This run uses the IHP SG13G2 PDK with a modified .lib file. The gates' delay, capacitance and power values were changed, so the results differ from those of the original IHP SG13G2. The other PDK files (.lef, .gds, wire RC) are unchanged.

File: config.mk
export PLATFORM = ihp-sg13g2
export DESIGN_NAME = weight_fetch_controller
export DESIGN_NICKNAME = d
export VERILOG_FILES = /design/src/rtl/weight_fetch_controller.sv
export SDC_FILE = /design/constraint.sdc
export NUM_CORES = 2
export LEC_CHECK = 0
export BUFFER_PORTS_ARGS = -buffer_cell sg13g2_buf_2
export CAP_MARGIN = 20
export CORE_ASPECT_RATIO = 0.9
export CORE_MARGIN = 24
export CORE_UTILIZATION = 30
export CTS_BUF_LIST = sg13g2_buf_4 sg13g2_buf_8
export DETAILED_ROUTE_END_ITERATION = 8
export LIB_FILES = /design/modified/sg13g2_stdcell_typ_1p20V_25C.lib
export PLACE_DENSITY = 0.55
export REMOVE_ABC_BUFFERS = 1
export SKIP_CTS_REPAIR_TIMING = 1
export SYNTH_ARGS = -nofsm -noshare
export SYNTH_HDL_FRONTEND = slang
export SYNTH_SLANG_ARGS = --single-unit
export TNS_END_PERCENT = 1
File: constraint.sdc
create_clock -name clk -period 2.33 [get_ports clk]
set_input_delay 0.233 -clock clk [delete_from_list [all_inputs] [get_ports clk]]
set_output_delay 0.233 -clock clk [all_outputs]
set_load 0.01 [all_outputs]
File: src/rtl/weight_fetch_controller.sv
// Weight fetch controller: issues per-lane SRAM reads per request, buffers returns in a credit-limited FIFO
// and unpacks the FIFO head into signed tiles. Define WFC_PERF_CNT_EN to add request/stall counters.
module weight_fetch_controller #(
    parameter int NUM_LANES  = 2,
    parameter int TILE       = 6,
    parameter int ELEM_W     = 12,
    parameter int MEM_W      = 512,
    parameter int ADDR_W     = 8,
    parameter int OD_W       = 8,
    parameter int ID_W       = 4,
    parameter int MEM_LAT    = 1,
    parameter int FIFO_DEPTH = 2
) (
    input  logic                          clk,
    input  logic                          reset,
    input  logic [OD_W-1:0]               total_od_i,
    input  logic [OD_W-1:0]               req_od_i,
    input  logic [ID_W-1:0]               req_id_i,
    input  logic                          req_valid_i,
    output logic                          req_ready_o,
    input  logic                          flush_i,
    output logic [NUM_LANES*ADDR_W-1:0]   mem_addr_o,
    output logic [NUM_LANES-1:0]          mem_rd_en_o,
    input  logic [NUM_LANES*MEM_W-1:0]    mem_data_i,
    input  logic [NUM_LANES-1:0]          mem_valid_i,
    output logic signed [ELEM_W-1:0]      tile_o [NUM_LANES][TILE][TILE],
    output logic [NUM_LANES-1:0]          lane_valid_o,
    output logic [NUM_LANES*OD_W-1:0]     od_o,
    output logic                          out_valid_o,
    input  logic                          out_ready_i,
    output logic                          error_o
`ifdef WFC_PERF_CNT_EN
    ,
    output logic [15:0]                   perf_req_o,
    output logic [15:0]                   perf_stall_o
`endif
);

    localparam int PTR_W  = (FIFO_DEPTH > 1) ? $clog2(FIFO_DEPTH) : 1;
    localparam int CNT_W  = PTR_W + 2;
    localparam int FULL_W = OD_W + ID_W + 1;
    localparam int PKG_W  = TILE * TILE * ELEM_W;

    typedef enum logic [1:0] {S_IDLE, S_RUN, S_FLUSH} state_e;

    typedef struct packed {
        logic                        valid;  // return is to be written
        logic                        busy;   // read is outstanding, even if discarded
        logic [NUM_LANES-1:0]        mask;
        logic [NUM_LANES*OD_W-1:0]   od;
    } pipe_t;

    state_e                      state_q, state_d;
    pipe_t                       pipe_q [MEM_LAT];
    pipe_t                       pipe_in, ret;
    logic [CNT_W-1:0]            in_flight_q, in_flight_d, count_q, count_d, occupancy;
    logic [PTR_W-1:0]            wr_ptr_q, rd_ptr_q;
    logic                        accept, pop, ret_write, out_valid, error_q;
    logic [OD_W:0]               od_full [NUM_LANES];
    logic [NUM_LANES-1:0]        active;
    logic [NUM_LANES*OD_W-1:0]   req_od_lanes;
    logic [NUM_LANES*PKG_W-1:0]  wr_data, head_data;
    logic [NUM_LANES*PKG_W-1:0]  fifo_data_q [FIFO_DEPTH];
    logic [NUM_LANES-1:0]        fifo_mask_q [FIFO_DEPTH];
    logic [NUM_LANES*OD_W-1:0]   fifo_od_q   [FIFO_DEPTH];
    logic                        unused_mem_bits;

    // NOTE: every always_comb output gets a default first so no path leaves it unassigned (no latches).
    always_comb begin
        out_valid   = (count_q != '0);
        pop         = out_valid && out_ready_i && !flush_i;
        occupancy   = in_flight_q + count_q - CNT_W'(pop);
        req_ready_o = !reset && (state_q != S_FLUSH) && !flush_i && (occupancy < CNT_W'(FIFO_DEPTH));
        accept      = req_valid_i && req_ready_o;

        mem_addr_o   = '0;
        mem_rd_en_o  = '0;
        active       = '0;
        req_od_lanes = '0;
        for (int k = 0; k < NUM_LANES; k++) begin
            od_full[k]  = {1'b0, req_od_i} + (OD_W+1)'(k);
            active[k]   = od_full[k] < {1'b0, total_od_i};
            req_od_lanes[k*OD_W +: OD_W] = od_full[k][OD_W-1:0];
            if (accept) begin
                mem_rd_en_o[k] = active[k];
                mem_addr_o[k*ADDR_W +: ADDR_W] = ADDR_W'(FULL_W'(od_full[k])
                                                 + FULL_W'(total_od_i) * FULL_W'(req_id_i));
            end
        end

        pipe_in       = '0;
        pipe_in.valid = accept;
        pipe_in.busy  = accept;
        pipe_in.mask  = active;
        pipe_in.od    = req_od_lanes;
    end

    // The oldest pipeline stage is the read returning this cycle; flush discards it.
    always_comb begin
        ret         = pipe_q[MEM_LAT-1];
        ret_write   = ret.valid && !flush_i;
        in_flight_d = in_flight_q + CNT_W'(accept) - CNT_W'(ret.busy);
        count_d     = flush_i ? '0 : count_q + CNT_W'(ret_write) - CNT_W'(pop);

        wr_data         = '0;
        unused_mem_bits = 1'b0;
        for (int k = 0; k < NUM_LANES; k++) begin
            if (ret.mask[k])
                wr_data[k*PKG_W +: PKG_W] = mem_data_i[k*MEM_W +: PKG_W];
            unused_mem_bits = unused_mem_bits ^ (^mem_data_i[k*MEM_W+PKG_W +: MEM_W-PKG_W]);
        end
    end

    always_comb begin
        state_d = state_q;
        case (state_q)
            S_IDLE:  if (accept) state_d = S_RUN;
            S_RUN:   if (in_flight_q == '0 && count_q == '0 && !accept) state_d = S_IDLE;
            S_FLUSH: if (in_flight_d == '0) state_d = S_IDLE;
            default: state_d = S_IDLE;
        endcase
        if (flush_i)
            state_d = S_FLUSH;
    end

    // NOTE: sequential state uses non-blocking assignments so every register samples pre-edge values.
    always_ff @(posedge clk or posedge reset) begin
        if (reset) begin
            state_q     <= S_IDLE;
            in_flight_q <= '0;
            count_q     <= '0;
            wr_ptr_q    <= '0;
            rd_ptr_q    <= '0;
            error_q     <= 1'b0;
            for (int i = 0; i < MEM_LAT; i++)
                pipe_q[i] <= '0;
        end else begin
            state_q     <= state_d;
            in_flight_q <= in_flight_d;
            count_q     <= count_d;
            if (flush_i) begin
                wr_ptr_q <= '0;
                rd_ptr_q <= '0;
            end else begin
                if (ret_write) wr_ptr_q <= wr_ptr_q + PTR_W'(1);
                if (pop)       rd_ptr_q <= rd_ptr_q + PTR_W'(1);
            end
            if (ret_write && (mem_valid_i != ret.mask))
                error_q <= 1'b1;
            pipe_q[0] <= pipe_in;
            for (int i = 1; i < MEM_LAT; i++) begin
                pipe_q[i]       <= pipe_q[i-1];
                pipe_q[i].valid <= pipe_q[i-1].valid && !flush_i;
            end
        end
    end

    // NOTE: FIFO storage is not reset; count_q alone decides whether any entry is visible.
    always_ff @(posedge clk) begin
        if (ret_write) begin
            fifo_data_q[wr_ptr_q] <= wr_data;
            fifo_mask_q[wr_ptr_q] <= ret.mask;
            fifo_od_q[wr_ptr_q]   <= ret.od;
        end
    end

    always_comb begin
        out_valid_o  = out_valid;
        error_o      = error_q;
        head_data    = out_valid ? fifo_data_q[rd_ptr_q] : '0;
        lane_valid_o = out_valid ? fifo_mask_q[rd_ptr_q] : '0;
        od_o         = out_valid ? fifo_od_q[rd_ptr_q]   : '0;
        for (int k = 0; k < NUM_LANES; k++)
            for (int i = 0; i < TILE; i++)
                for (int j = 0; j < TILE; j++)
                    tile_o[k][i][j] = head_data[k*PKG_W + (i*TILE+j)*ELEM_W +: ELEM_W];
    end

`ifdef WFC_PERF_CNT_EN
    logic [15:0] perf_req_q, perf_stall_q;

    always_ff @(posedge clk or posedge reset) begin
        if (reset) begin
            perf_req_q   <= '0;
            perf_stall_q <= '0;
        end else begin
            if (accept && perf_req_q != '1)
                perf_req_q <= perf_req_q + 16'd1;
            if (req_valid_i && !req_ready_o && perf_stall_q != '1)
                perf_stall_q <= perf_stall_q + 16'd1;
        end
    end

    assign perf_req_o   = perf_req_q;
    assign perf_stall_o = perf_stall_q;
`endif

endmodule

File: ihp-sg13g2_excerpts/config.mk
# Excerpt of ihp-sg13g2/config.mk
# The design's config.mk overrides what is set with ?=.
export DONT_USE_CELLS += \
sg13g2_lgcp_1 \
sg13g2_sighold \
sg13g2_slgcp_1 \
sg13g2_dfrbp_2
export IO_PLACER_V ?= Metal2
export IO_PLACER_H ?= Metal3
export CORE_MARGIN ?= 17.5
export PLACE_DENSITY ?= 0.65
export MIN_ROUTING_LAYER    ?= Metal2
export MAX_ROUTING_LAYER    ?= Metal5
File: ihp-sg13g2_excerpts/tech.lef
# Excerpt of ihp-sg13g2/lef/sg13g2_tech.lef
LAYER Metal2
  TYPE ROUTING ;
  DIRECTION VERTICAL ;
  PITCH 0.48 ;
  WIDTH 0.20 ;
END Metal2
LAYER Metal3
  TYPE ROUTING ;
  DIRECTION HORIZONTAL ;
  PITCH 0.42 ;
  WIDTH 0.20 ;
END Metal3
LAYER Metal4
  TYPE ROUTING ;
  DIRECTION VERTICAL ;
  PITCH 0.48 ;
  WIDTH 0.20 ;
END Metal4
LAYER Metal5
  TYPE ROUTING ;
  DIRECTION HORIZONTAL ;
  PITCH 0.42 ;
  WIDTH 0.20 ;
END Metal5
# Excerpt of ihp-sg13g2/lef/sg13g2_stdcell.lef
SITE CoreSite
  CLASS CORE ;
  SIZE 0.48 BY 3.78 ;
END CoreSite
File: ihp-sg13g2_excerpts/setRC.tcl
# Excerpt of ihp-sg13g2/setRC.tcl
# kohm/um and pF/um, for estimates until the routed wires are extracted.
set_layer_rc -layer Metal2 -resistance 2.53519E-03 -capacitance 1.69121E-04
set_layer_rc -layer Metal3 -resistance 1.54329E-03 -capacitance 1.82832E-04
set_layer_rc -layer Metal4 -resistance 6.31424E-04 -capacitance 1.66454E-04
set_layer_rc -layer Metal5 -resistance 6.84051E-04 -capacitance 8.57431E-05
set_wire_rc -signal -resistance 2.07259E-03 -capacitance 1.73072E-04
set_wire_rc -clock -resistance 2.48603E-03 -capacitance 1.44812E-04
File: ihp-sg13g2_excerpts/modified/cells.lib
/* modified .lib: these are not the original PDK's values */
/* Excerpt of the modified library that the flow read. Cells: for some kinds of gate, the type with
   the most instances after synthesis. It also covers part of the worst setup path after layout.
   Some of that path's arcs have their delay table, with only the index points near the path's slews
   and loads. Where several tables fit an arc's edges, the slowest sets its delay; tables that set
   no delay on this path are left out. Further tables are examples, with their first few index
   points only. Other cells, attributes and tables are omitted. */
/* /design/modified/sg13g2_stdcell_typ_1p20V_25C.lib (modified) */
library (sg13g2_stdcell_typ_1p20V_25C) {
  delay_model : table_lookup;
  capacitive_load_unit (1,pf);
  leakage_power_unit : "1pW";
  time_unit : "1ns";
  voltage_unit : "1V";
  nom_voltage : 1.2;
  power_lut_template (POWER_7x7ds1) {
    variable_1 : input_transition_time;
    variable_2 : total_output_net_capacitance;
  }
  lu_table_template (TIMING_DELAY_7x7ds1) {
    variable_1 : input_net_transition;
    variable_2 : total_output_net_capacitance;
  }
  power_lut_template (passive_POWER_7x1ds1) {
    variable_1 : input_transition_time;
  }
  cell (sg13g2_a21oi_1) {
    area : 9.072;
    cell_leakage_power : 180.874;
    pin (Y) {
      direction : "output";
      function : "!((A1*A2)+B1)";
    }
    pin (A1) {
      direction : "input";
      capacitance : 0.00349615;
    }
    pin (A2) {
      direction : "input";
      capacitance : 0.00353741;
    }
    pin (B1) {
      direction : "input";
      capacitance : 0.00333882;
    }
  }
  cell (sg13g2_a22oi_1) {
    area : 10.8486;
    pin (Y) {
      direction : "output";
      function : "!((A1*A2)+(B1*B2))";
      timing () {
        related_pin : "A2";
        timing_sense : negative_unate;
        timing_type : combinational;
        when : "(A1 * B1)";
        cell_rise (TIMING_DELAY_7x7ds1) {
          index_1 ("0.0186, 0.0966");
          index_2 ("0.001, 0.0234, 0.039");
          values ( \
            "0.0724419, 0.226761, 0.332338", \
            "0.107896, 0.266622, 0.372852" \
          );
        }
      }
    }
    pin (A1) {
      direction : "input";
      capacitance : 0.00360019;
    }
    pin (A2) {
      direction : "input";
      capacitance : 0.003591;
    }
    pin (B1) {
      direction : "input";
      capacitance : 0.00352393;
    }
    pin (B2) {
      direction : "input";
      capacitance : 0.00349785;
    }
  }
  cell (sg13g2_and2_1) {
    area : 9.072;
    cell_leakage_power : 184.397;
    pin (X) {
      direction : "output";
      function : "(A*B)";
      timing () {
        related_pin : "A";
        timing_sense : positive_unate;
        timing_type : combinational;
        cell_rise (TIMING_DELAY_7x7ds1) {
          index_1 ("0.0186, 0.0966, 0.174");
          index_2 ("0.001, 0.0234, 0.039");
          values ( \
            "0.0914905, 0.186413, 0.246723", \
            "0.135912, 0.232178, 0.292383", \
            "0.165063, 0.262469, 0.322986" \
          );
        }
      }
    }
    pin (A) {
      direction : "input";
      capacitance : 0.00292394;
    }
    pin (B) {
      direction : "input";
      capacitance : 0.00291654;
    }
  }
  cell (sg13g2_buf_1) {
    area : 7.2576;
    cell_leakage_power : 196.364;
    pin (X) {
      direction : "output";
      function : "A";
    }
    pin (A) {
      direction : "input";
      capacitance : 0.00244446;
    }
  }
  cell (sg13g2_buf_2) {
    area : 9.072;
    pin (X) {
      direction : "output";
      function : "A";
      timing () {
        related_pin : "A";
        timing_sense : positive_unate;
        timing_type : combinational;
        cell_rise (TIMING_DELAY_7x7ds1) {
          index_1 ("0.0186, 0.0966, 0.174, 0.3294");
          index_2 ("0.001, 0.0468, 0.078");
          values ( \
            "0.0611144, 0.13756, 0.185264", \
            "0.101924, 0.179548, 0.2272", \
            "0.128329, 0.207568, 0.255292", \
            "0.166543, 0.250392, 0.297339" \
          );
        }
      }
    }
    pin (A) {
      direction : "input";
      capacitance : 0.0028288;
    }
  }
  cell (sg13g2_dfrbpq_1) {
    area : 48.9888;
    cell_leakage_power : 719.828;
    pin (Q) {
      direction : "output";
      function : "IQ";
      timing () {
        related_pin : "CLK";
        timing_sense : non_unate;
        timing_type : rising_edge;
        cell_rise (TIMING_DELAY_7x7ds1) {
          index_1 ("0.0186, 0.0966");
          index_2 ("0.001, 0.0234, 0.039");
          values ( \
            "0.175069, 0.248143, 0.296657", \
            "0.217149, 0.290866, 0.33951" \
          );
        }
      }
    }
    pin (CLK) {
      direction : "input";
      capacitance : 0.00301895;
      internal_power () {
        rise_power (passive_POWER_7x1ds1) {
          index_1 ("0.0186, 0.0966");
          values ( \
            "0.0111573, 0.0107671" \
          );
        }
      }
    }
    pin (D) {
      direction : "input";
      capacitance : 0.00154739;
    }
    pin (RESET_B) {
      direction : "input";
      capacitance : 0.00554446;
    }
    ff (IQ,IQN) {
      clear : "RESET_B'";
      clocked_on : "CLK";
      next_state : "D";
    }
  }
  cell (sg13g2_inv_1) {
    area : 5.4432;
    cell_leakage_power : 80.0141;
    pin (Y) {
      direction : "output";
      function : "!(A)";
      timing () {
        related_pin : "A";
        timing_sense : negative_unate;
        timing_type : combinational;
        cell_rise (TIMING_DELAY_7x7ds1) {
          index_1 ("0.0186, 0.0966");
          index_2 ("0.001, 0.0234");
          values ( \
            "0.0308471, 0.127345", \
            "0.0597501, 0.191068" \
          );
        }
      }
    }
    pin (A) {
      direction : "input";
      capacitance : 0.00381371;
    }
  }
  cell (sg13g2_mux2_1) {
    area : 18.144;
    cell_leakage_power : 236.485;
    pin (X) {
      direction : "output";
      function : "(!S*A0)+(S*A1)";
      timing () {
        related_pin : "A1";
        timing_sense : positive_unate;
        timing_type : combinational;
        cell_rise (TIMING_DELAY_7x7ds1) {
          index_1 ("0.0186, 0.0966, 0.174, 0.3294");
          index_2 ("0.001, 0.0234, 0.039");
          values ( \
            "0.114665, 0.228132, 0.295773", \
            "0.165664, 0.281668, 0.34955", \
            "0.199859, 0.319777, 0.387872", \
            "0.248229, 0.376555, 0.444835" \
          );
        }
      }
    }
    pin (A0) {
      direction : "input";
      capacitance : 0.00339227;
    }
    pin (A1) {
      direction : "input";
      capacitance : 0.00351922;
    }
    pin (S) {
      direction : "input";
      capacitance : 0.00616138;
    }
  }
  cell (sg13g2_nand2_1) {
    area : 7.2576;
    cell_leakage_power : 86.9328;
    pin (Y) {
      direction : "output";
      function : "!(A*B)";
      timing () {
        related_pin : "A";
        timing_sense : negative_unate;
        timing_type : combinational;
        cell_fall (TIMING_DELAY_7x7ds1) {
          index_1 ("0.0186, 0.0966");
          index_2 ("0.001, 0.0234");
          values ( \
            "0.0295463, 0.121659", \
            "0.0518726, 0.162287" \
          );
        }
      }
      internal_power () {
        related_pin : "B";
        rise_power (POWER_7x7ds1) {
          index_1 ("0.0186, 0.0966");
          index_2 ("0.001, 0.0234");
          values ( \
            "0.0015537, 0.00167122", \
            "0.00143219, 0.00156279" \
          );
        }
      }
    }
    pin (A) {
      direction : "input";
      capacitance : 0.00349198;
    }
    pin (B) {
      direction : "input";
      capacitance : 0.00360353;
    }
  }
  cell (sg13g2_nor2_1) {
    area : 7.2576;
    cell_leakage_power : 125.214;
    pin (Y) {
      direction : "output";
      function : "!(A+B)";
    }
    pin (A) {
      direction : "input";
      capacitance : 0.00340556;
    }
    pin (B) {
      direction : "input";
      capacitance : 0.00326935;
    }
  }
  cell (sg13g2_nor4_1) {
    area : 10.8864;
    pin (Y) {
      direction : "output";
      function : "!(A+B+C+D)";
      timing () {
        related_pin : "D";
        timing_sense : negative_unate;
        timing_type : combinational;
        cell_fall (TIMING_DELAY_7x7ds1) {
          index_1 ("0.0186, 0.0966, 0.174");
          index_2 ("0.001, 0.0234, 0.039");
          values ( \
            "0.0402161, 0.12124, 0.17598", \
            "0.0808056, 0.195182, 0.254236", \
            "0.102297, 0.250861, 0.319798" \
          );
        }
      }
    }
    pin (A) {
      direction : "input";
      capacitance : 0.00334516;
    }
    pin (B) {
      direction : "input";
      capacitance : 0.00336336;
    }
    pin (C) {
      direction : "input";
      capacitance : 0.00332901;
    }
    pin (D) {
      direction : "input";
      capacitance : 0.0031725;
    }
  }
  cell (sg13g2_o21ai_1) {
    area : 9.072;
    cell_leakage_power : 110.177;
    pin (Y) {
      direction : "output";
      function : "!((A1+A2)*B1)";
      timing () {
        related_pin : "B1";
        timing_sense : negative_unate;
        timing_type : combinational;
        when : "(!A1 * A2)";
        cell_rise (TIMING_DELAY_7x7ds1) {
          index_1 ("0.0186, 0.0966");
          index_2 ("0.001, 0.0234, 0.039");
          values ( \
            "0.030143, 0.119442, 0.179574", \
            "0.0574908, 0.169344, 0.230783" \
          );
        }
      }
      internal_power () {
        related_pin : "B1";
        rise_power (POWER_7x7ds1) {
          index_1 ("0.0186, 0.0966");
          index_2 ("0.001, 0.0234, 0.039");
          values ( \
            "0.00169162, 0.0022046, 0.00219698", \
            "0.00153842, 0.00196884, 0.00200777" \
          );
        }
      }
    }
    pin (A1) {
      direction : "input";
      capacitance : 0.00330412;
    }
    pin (A2) {
      direction : "input";
      capacitance : 0.00327379;
    }
    pin (B1) {
      direction : "input";
      capacitance : 0.00314544;
    }
  }
  cell (sg13g2_or2_1) {
    area : 9.072;
    cell_leakage_power : 118.342;
    pin (X) {
      direction : "output";
      function : "(A+B)";
    }
    pin (A) {
      direction : "input";
      capacitance : 0.00308594;
    }
    pin (B) {
      direction : "input";
      capacitance : 0.0028714;
    }
  }
  cell (sg13g2_or4_1) {
    area : 14.5152;
    pin (X) {
      direction : "output";
      function : "(A+B+C+D)";
      timing () {
        related_pin : "A";
        timing_sense : positive_unate;
        timing_type : combinational;
        cell_fall (TIMING_DELAY_7x7ds1) {
          index_1 ("0.0966, 0.174, 0.3294");
          index_2 ("0.001, 0.0234, 0.039");
          values ( \
            "0.267763, 0.377315, 0.42996", \
            "0.291563, 0.401903, 0.454105", \
            "0.327066, 0.440119, 0.493231" \
          );
        }
      }
    }
    pin (A) {
      direction : "input";
      capacitance : 0.00323481;
    }
    pin (B) {
      direction : "input";
      capacitance : 0.00312144;
    }
    pin (C) {
      direction : "input";
      capacitance : 0.00308049;
    }
    pin (D) {
      direction : "input";
      capacitance : 0.00297786;
    }
  }
  cell (sg13g2_tiehi) {
    area : 7.2576;
    cell_leakage_power : 79.5506;
    pin (L_HI) {
      direction : "output";
      function : "1";
    }
  }
  cell (sg13g2_xnor2_1) {
    area : 14.5152;
    cell_leakage_power : 338.895;
    pin (Y) {
      direction : "output";
      function : "!(A^B)";
      timing () {
        related_pin : "B";
        timing_sense : positive_unate;
        timing_type : combinational;
        when : "A";
        cell_fall (TIMING_DELAY_7x7ds1) {
          index_1 ("0.0966, 0.174, 0.3294");
          index_2 ("0.001, 0.0234");
          values ( \
            "0.100839, 0.191692", \
            "0.121006, 0.212981", \
            "0.149918, 0.244454" \
          );
        }
      }
    }
    pin (A) {
      direction : "input";
      capacitance : 0.00539692;
    }
    pin (B) {
      direction : "input";
      capacitance : 0.00488478;
    }
  }
}
(results with the modified .lib)
; Yosys cells after proc, flatten, opt, wreduce, memory -nomap -nowiden
; Memory sizes are Yosys's and may differ from the RTL's.
; Cells that the tools add are included.
[classes]
addsub = 11
mul = 1
order_cmp = 3
n_eq_ne = 7
n_mux = 21
n_reduce_logical = 21
[ops]
columns = cell, n
row1 = $mux W432, 2
row2 = $mux W864, 1
row3 = $add A8 B8 Y8, 2
row4 = $mux W16, 1
row5 = $mux W8, 2
row6 = $logic_and A1 B1 Y1, 10
row7 = $mux W2, 5
row8 = $add A8 B1 Y9 const B, 1
row9 = $logic_not A3 Y1, 3
row10 = $lt A9 B8 Y1, 1
row11 = $ne A3 B3 Y1 const B, 3
row12 = $sub A3 B1 Y3, 3
row13 = $lt A8 B8 Y1, 1
row14 = $mul A8 B4 Y8, 1
row15 = $mux W1, 8
row16 = $add A3 B1 Y3, 2
row17 = $pmux W2 S3, 1
row18 = $reduce_bool A2 Y1, 2
row19 = $add A3 B3 Y3, 1
row20 = $logic_not A1 Y1, 3
row21 = $lt A3 B2 Y1 const B, 1
row22 = $mux W3, 1
row23 = $reduce_and A3 Y1, 1
row24 = $reduce_bool A3 Y1, 1
row25 = 6 further kinds, 7
[totals]
ff_bits = 30
mem_bits_rw = 1764
inputBits = 1051
out_inout_bits = 903
elab_cells = 76
memories = 3
[mem_list]
columns = memory, words, width, read_ports, rd_ports_with_merged_regs, write_ports, line
row1 = fifo_data_q, 2, 864, 1, 0, 1, 63  ; logic [NUM_LANES*PKG_W-1:0] fifo_data_q [FIFO_DEPTH];
row2 = fifo_od_q, 2, 16, 1, 0, 1, 65  ; logic [NUM_LANES*OD_W-1:0] fifo_od_q [FIFO_DEPTH];
row3 = fifo_mask_q, 2, 2, 1, 0, 1, 64  ; logic [NUM_LANES-1:0] fifo_mask_q [FIFO_DEPTH];

; Logic depth before layout (Yosys ltp)
[logic_depth]
ltp_word = 13
depth_mapped = 17
mapped_depth_nobuf = 12

; Least setup slack after synthesis
; OpenSTA, ideal clock, no wires.
[synth_path]
path_kind = input port to output port
from = in req_id_i[2]
to = out mem_addr_o[15]
arrival_time_ns = 2.251
required_ns = 2.097
path_slack_ns = -0.154
stages = 13
n_path_buf = 2
path_cell_list = buf_2 -> buf_4 -> nand2_1 -> xor2_1 -> mux2_1 -> nor2_1 -> mux2_1 -> nor4_1 -> a22oi_1 -> nand4_1 -> xnor2_1 -> or4_1 -> o21ai_1
[synth_via]
elab_chain_cells = 3
[synth_rtl]
columns = item, line
row1 = from (decl), 18  ; input logic [ID_W-1:0] req_id_i,
row2 = $mul A8 B4 Y8, 87  ; + FULL_W'(total_od_i) * FULL_W'(req_id_i));
row3 = $add A8 B8 Y8, 87
row4 = $mux W8, 84  ; if (accept) begin
row5 = to (decl), 22  ; output logic [NUM_LANES*ADDR_W-1:0] mem_addr_o,
; Every way passes these cells.

; Worst setup path in the final report
; Ends and elaborated chain as after synthesis.

; Cells and area after synthesis, for the excerpt's cell types
[synth_cell_usage]
columns = cell, n, total_area_um2
row1 = nand2_1, 3530, 25619.3
row2 = dfrbpq_1, 1794, 87885.9
row3 = o21ai_1, 1760, 15966.7
row4 = a21oi_1, 906, 8219.2
row5 = buf_1, 844, 6125.4
row6 = nor2_1, 53, 384.7
row7 = xnor2_1, 47, 682.2
row8 = mux2_1, 42, 762.0
row9 = inv_1, 25, 136.1
row10 = and2_1, 18, 163.3
row11 = buf_2, 18, 163.3
row12 = a22oi_1, 15, 162.7
row13 = or2_1, 10, 90.7
row14 = nor4_1, 3, 32.7
row15 = or4_1, 1, 14.5
row16 = tiehi, 1, 7.3
row17 = other types (22), 1050, 10080.8
row18 = all cells, 10117, 156496.9

; Slew, load and delay along the final worst setup path
; Loads are pin plus wire capacitance. Wire resistance can move a delay away from a plain table lookup.
[layout_path_start]
path_kind = input port to output port
port_arrival_ns = 0.2330
[layout_path_arcs]
columns = cell, pins, edges, wire_delay_in_ns, input_transition_ns, fanout, load_cap_pF, arc_delay_ns, t_out_ns
row1 = buf_2, A->X, rise->rise, 0.0001, 0.0001, 8, 0.0455, 0.1245, 0.3576
row2 = buf_1, A->X, rise->rise, 0.0004, 0.1101, 3, 0.0132, 0.1338, 0.4917
row3 = nand2_1, A->Y, rise->fall, 0.0001, 0.0692, 2, 0.0094, 0.0832, 0.5750
row4 = xor2_1, A->X, fall->rise, 0.0000, 0.0692, 3, 0.0237, 0.2072, 0.7823
row5 = mux2_1, S->X, rise->fall, 0.0003, 0.2101, 2, 0.0120, 0.3605, 1.1430
row6 = nor2_1, B->Y, fall->rise, 0.0002, 0.0930, 2, 0.0081, 0.1629, 1.3061
row7 = mux2_1, A1->X, rise->rise, 0.0001, 0.1467, 4, 0.0189, 0.2822, 1.5884
row8 = nor4_1, D->Y, rise->fall, 0.0002, 0.1433, 1, 0.0061, 0.1246, 1.7132
row9 = a22oi_1, A2->Y, fall->rise, 0.0001, 0.0958, 1, 0.0054, 0.1390, 1.8523
row10 = nand4_1, C->Y, rise->fall, 0.0000, 0.1067, 2, 0.0168, 0.2319, 2.0843
row11 = xnor2_1, B->Y, fall->fall, 0.0002, 0.2112, 2, 0.0134, 0.1791, 2.2637
row12 = or4_1, A->X, fall->fall, 0.0001, 0.1046, 1, 0.0046, 0.2880, 2.5518
row13 = o21ai_1, B1->Y, fall->rise, 0.0000, 0.0592, 1, 0.0228, 0.1423, 2.6942
row14 = buf_2, A->X, rise->rise, 0.0006, 0.2891, 1, 0.0142, 0.1804, 2.8752
[layout_path_end]
arrival_time_ns = 2.8754
required_ns = 2.0970
path_slack_ns = -0.7784

(results with the modified .lib)
==> results.sh <==
export IMPL_insertedDiodeCount=0
export IMPL_failed_checks="negative setup slack"
export IMPL_ys_types=38
export IMPL_tritoncts_num_buffers=298
export IMPL_cts_num_sinks=1794
export IMPL_synthesis_instances=10120
export IMPL_final_antenna_net_count=0
export IMPL_insertion_delay_ns=0.57
export IMPL_vias_in_the_first_global_route=81170
export IMPL_htree_levels=6
export IMPL_relSlewSlack_pct=85.13
export IMPL_clkTransAtPathRegs_ns=0.04
export IMPL_max_freq_mhz=321.7
export IMPL_layout_drive_gt1_share_pct=18.19
export IMPL_finalSetupViolations=43
export IMPL_detailedRoute_firstIterationViolations=4476
export IMPL_area_sequential_um2=87890
export IMPL_synth_cell_area_um2=156500
export IMPL_num_nets_final=16660
export IMPL_vias_per_cell=5.346
export IMPL_worst_clock_skew_ns=0.02930
export IMPL_post_route_drc_count=0
export IMPL_fp_coreArea_um2=518000
export IMPL_number_of_cells_after_detailed_placement=14420
export IMPL_power_ir_vdd_worst_v=0.02848
export IMPL_hpwlAfterDp_um=402900
export IMPL_die_height_um=733.2
export IMPL_pre_cts_slack_ns=-0.6807
export IMPL_worst_slew_pin_slew_ns=0.3727
export IMPL_globalRoute_totalOverflow=0
export IMPL_finish_cell_count_without_fillers=15640
export IMPL_worst_path_max_fanout=8
export IMPL_finalCritPeriodShare_pct=133.4
export IMPL_maximum_number_of_pins_on_one_net_before_global_route_repair=9
export IMPL_timing_critical_path_to_type="primary output"
export IMPL_clock_path_buffers=4
export IMPL_clock_tree_from_tritoncts="done"
export IMPL_design_area_um2=218000
export IMPL_route_layer_metal2_wl_um=237300
export IMPL_multiInputGateArea_um2=62470
export IMPL_die_width_um=809.3
export IMPL_hp_class="primary input to register"
export IMPL_drtPass1Iterations=5
export IMPL_drv_fanout=0
export IMPL_finalWorstSetupSlack_ns=-0.7784
export IMPL_critical_path_startpoint_type="primary input"
export IMPL_via_count=83600
export IMPL_maxSlewViolCount=0
export IMPL_timing_hold_violations_final=0
export IMPL_pwr_density_cell_nw_per_um2=355.9
export IMPL_synth_avg_cell_area_um2=15.47
export IMPL_synth_seq_cells=1794
export IMPL_rsz_0062_raised_after_global_routing="true"
export IMPL_layout_min_cycle_time_ns=3.108
export IMPL_critical_path_arrival_ns=2.88
export IMPL_core_rowCount=180
export IMPL_starting_density_of_the_core_pct=30.21
export IMPL_synth_warning_count=1
export IMPL_grt_pass1_wl_um=656900
export IMPL_io_buffers=1793
export IMPL_top_level_ports=1954
export IMPL_die_area_um2=593400
export IMPL_grt_use_total_pct=9.822
export IMPL_setup_total_negative_slack_ns=-10.32
export IMPL_number_of_fill_cells_in_the_layout=31940
export IMPL_worst_endpoint_required_ns=2.10
export IMPL_clock_tree_root_cell="sg13g2_buf_8"
export IMPL_grt_antenna_before_repair=3
export IMPL_synth_flop_cell="sg13g2_dfrbpq_1"
export IMPL_placed_area_um2=193100
export IMPL_area_growth_syn_to_layout_pct=39.28
export IMPL_routed_wl_metal4_um=15430
export IMPL_synth_yosys_seq_area_share_pct=56.16
export IMPL_max_cap_viols=0
export IMPL_static_leakage_power_nw=27720
export IMPL_nWellTaps=0
export IMPL_whs_ns=0.1479
export IMPL_gpl_final_weighted_congestion=0.6254
export IMPL_route_metal3_wl_um=236300
export IMPL_totalWireLength_um=490200
export IMPL_post_drt_wl_per_cell_um=31.35
export IMPL_run_status="complete, but fails checks"
export IMPL_critPathKind="primary input to primary output"
synth_stat cells (2+ instances only):
library cell	n	share of area, %
sg13g2_nor3_1	13	0.075
sg13g2_or3_1	5	0.041
sg13g2_nand4_1	11	0.077
sg13g2_a221oi_1	15	0.14
sg13g2_nor4_2	2	0.028
sg13g2_nor2_2	3	0.021
sg13g2_nand2_1	3530	16
sg13g2_and3_1	6	0.049
sg13g2_nand2b_1	897	5.2
sg13g2_nand2_2	4	0.028
sg13g2_and4_1	3	0.028
sg13g2_a22oi_1	15	0.10
sg13g2_inv_1	25	0.087
sg13g2_dfrbpq_1	1794	56
sg13g2_nand3b_1	6	0.049
sg13g2_buf_2	18	0.10
sg13g2_mux2_1	42	0.49
sg13g2_or2_2	2	0.014
sg13g2_buf_4	15	0.14
sg13g2_or2_1	10	0.058
sg13g2_nor2b_1	13	0.075
sg13g2_nor3_2	2	0.021
sg13g2_nand3_1	16	0.093
sg13g2_buf_8	4	0.060
sg13g2_xnor2_1	47	0.44
sg13g2_and2_1	18	0.10
sg13g2_o21ai_1	1760	10
sg13g2_a21oi_1	906	5.3
sg13g2_a21o_1	13	0.11
sg13g2_buf_1	844	3.9
sg13g2_nor4_1	3	0.021
sg13g2_a21oi_2	2	0.019
sg13g2_xor2_1	16	0.15
sg13g2_nor2_1	53	0.25
cells in the final DEF, fill, tap and decap left out, drive strengths merged, types with 15 or more instances in the layout:
master | synthesis | layout
mux2 | 42 | 42
and2 | 18 | 18
dfrbpq | 1794 | 1794
nand2b | 897 | 897
a21oi | 908 | 908
a22oi | 15 | 15
xor2 | 16 | 16
o21ai | 1760 | 1760
buf | 882 | 3753
a221oi | 15 | 15
dlygate4sd3 | 0 | 882
nand2 | 3534 | 3534
nand3 | 16 | 16
tiehi | 1 | 1764
nor2 | 56 | 56
inv | 26 | 30
nor3 | 15 | 15
xnor2 | 47 | 47
where the power goes:
part / total (mW) / switching (mW) / internal (mW)
Clock: 16.4 / 9.06 / 7.28
Sequential: 51.5 / 1.95 / 49.5
Combinational: 9.71 / 6.07 / 3.64
Total: 77.6 / 17.1 / 60.5
flip-flops by register name, indices dropped and copies added (netlist names), 2 cells and up:
name,flops
fifo_od_q,32
fifo_data_q,1728
count_q,3
pipe_q,19
in_flight_q,3
fifo_mask_q,4
state_q,2
worst paths after layout:
check | from | end | slack, ns | depth (start not counted)
worst max-delay path | req_id_i[2] | mem_addr_o[15] | -0.78 | 14
worst min-delay path | mem_valid_i[1] | error_o | 0.15 | 4
worst max register to register | count_q[2] | state_q[1] | -0.07 | 14
worst min register to register | fifo_data_q[1][441] | fifo_data_q[1][441] | 0.32 | 2
max in group asynchronous | reset | pipe_q[15] | 1.74 | 3
min in group asynchronous | reset | in_flight_q[0] | 0.21 | 2
cells by family (layout without fill, tap and decap cells):
logic type             Yosys count  count (layout)  share of synthesized area (%)
AO/OA/AOI/OAI                 2711            2711                          15.82
flip-flops                    1794            1794                          56.16
multiplexers                    42              42                         0.4869
XOR/XNOR                        63              63                         0.5843
AND/OR/NAND/NOR               4598            4598                          22.61
buffers and inverters          908            4665                          4.338
other                            1            1764                       0.004638
cell type report:
type | count | area share (%)
clock buffers | 329 | 3.560
clock inverters | 4 | 0.01165
inverters | 26 | 0.07159
multi-input cells | 7414 | 28.66
flip-flops and latches | 1794 | 40.32
tie cells | 1764 | 5.873
repair buffers | 4306 | 21.50
metrics by stage:
step           power, mW  util, %
6_report           77.57    42.08
5_1_grt            80.51    42.08
4_1_cts            76.58    38.78
3_5_place_dp       60.52    37.28
3_3_place_gp       60.35    37.27
2_1_floorplan      62.67        -
critical path, stage by stage:
cell and delay (ns):
sg13g2_buf_2 0.12, sg13g2_buf_1 0.13, sg13g2_nand2_1 0.08, sg13g2_xor2_1 0.21
sg13g2_mux2_1 0.36, sg13g2_nor2_1 0.16, sg13g2_mux2_1 0.28, sg13g2_nor4_1 0.12
sg13g2_a22oi_1 0.14, sg13g2_nand4_1 0.23, sg13g2_xnor2_1 0.18, sg13g2_or4_1 0.29
sg13g2_o21ai_1 0.14, sg13g2_buf_2 0.18
per-layer routing:
layer   global-route usage [%]  share of wire [%]
Metal2                   21.48                 48
Metal3                   17.79                 48
Metal4                  0.1324                3.1
Metal5                  0.1405               0.23
(Power assumes the default switching activity.)
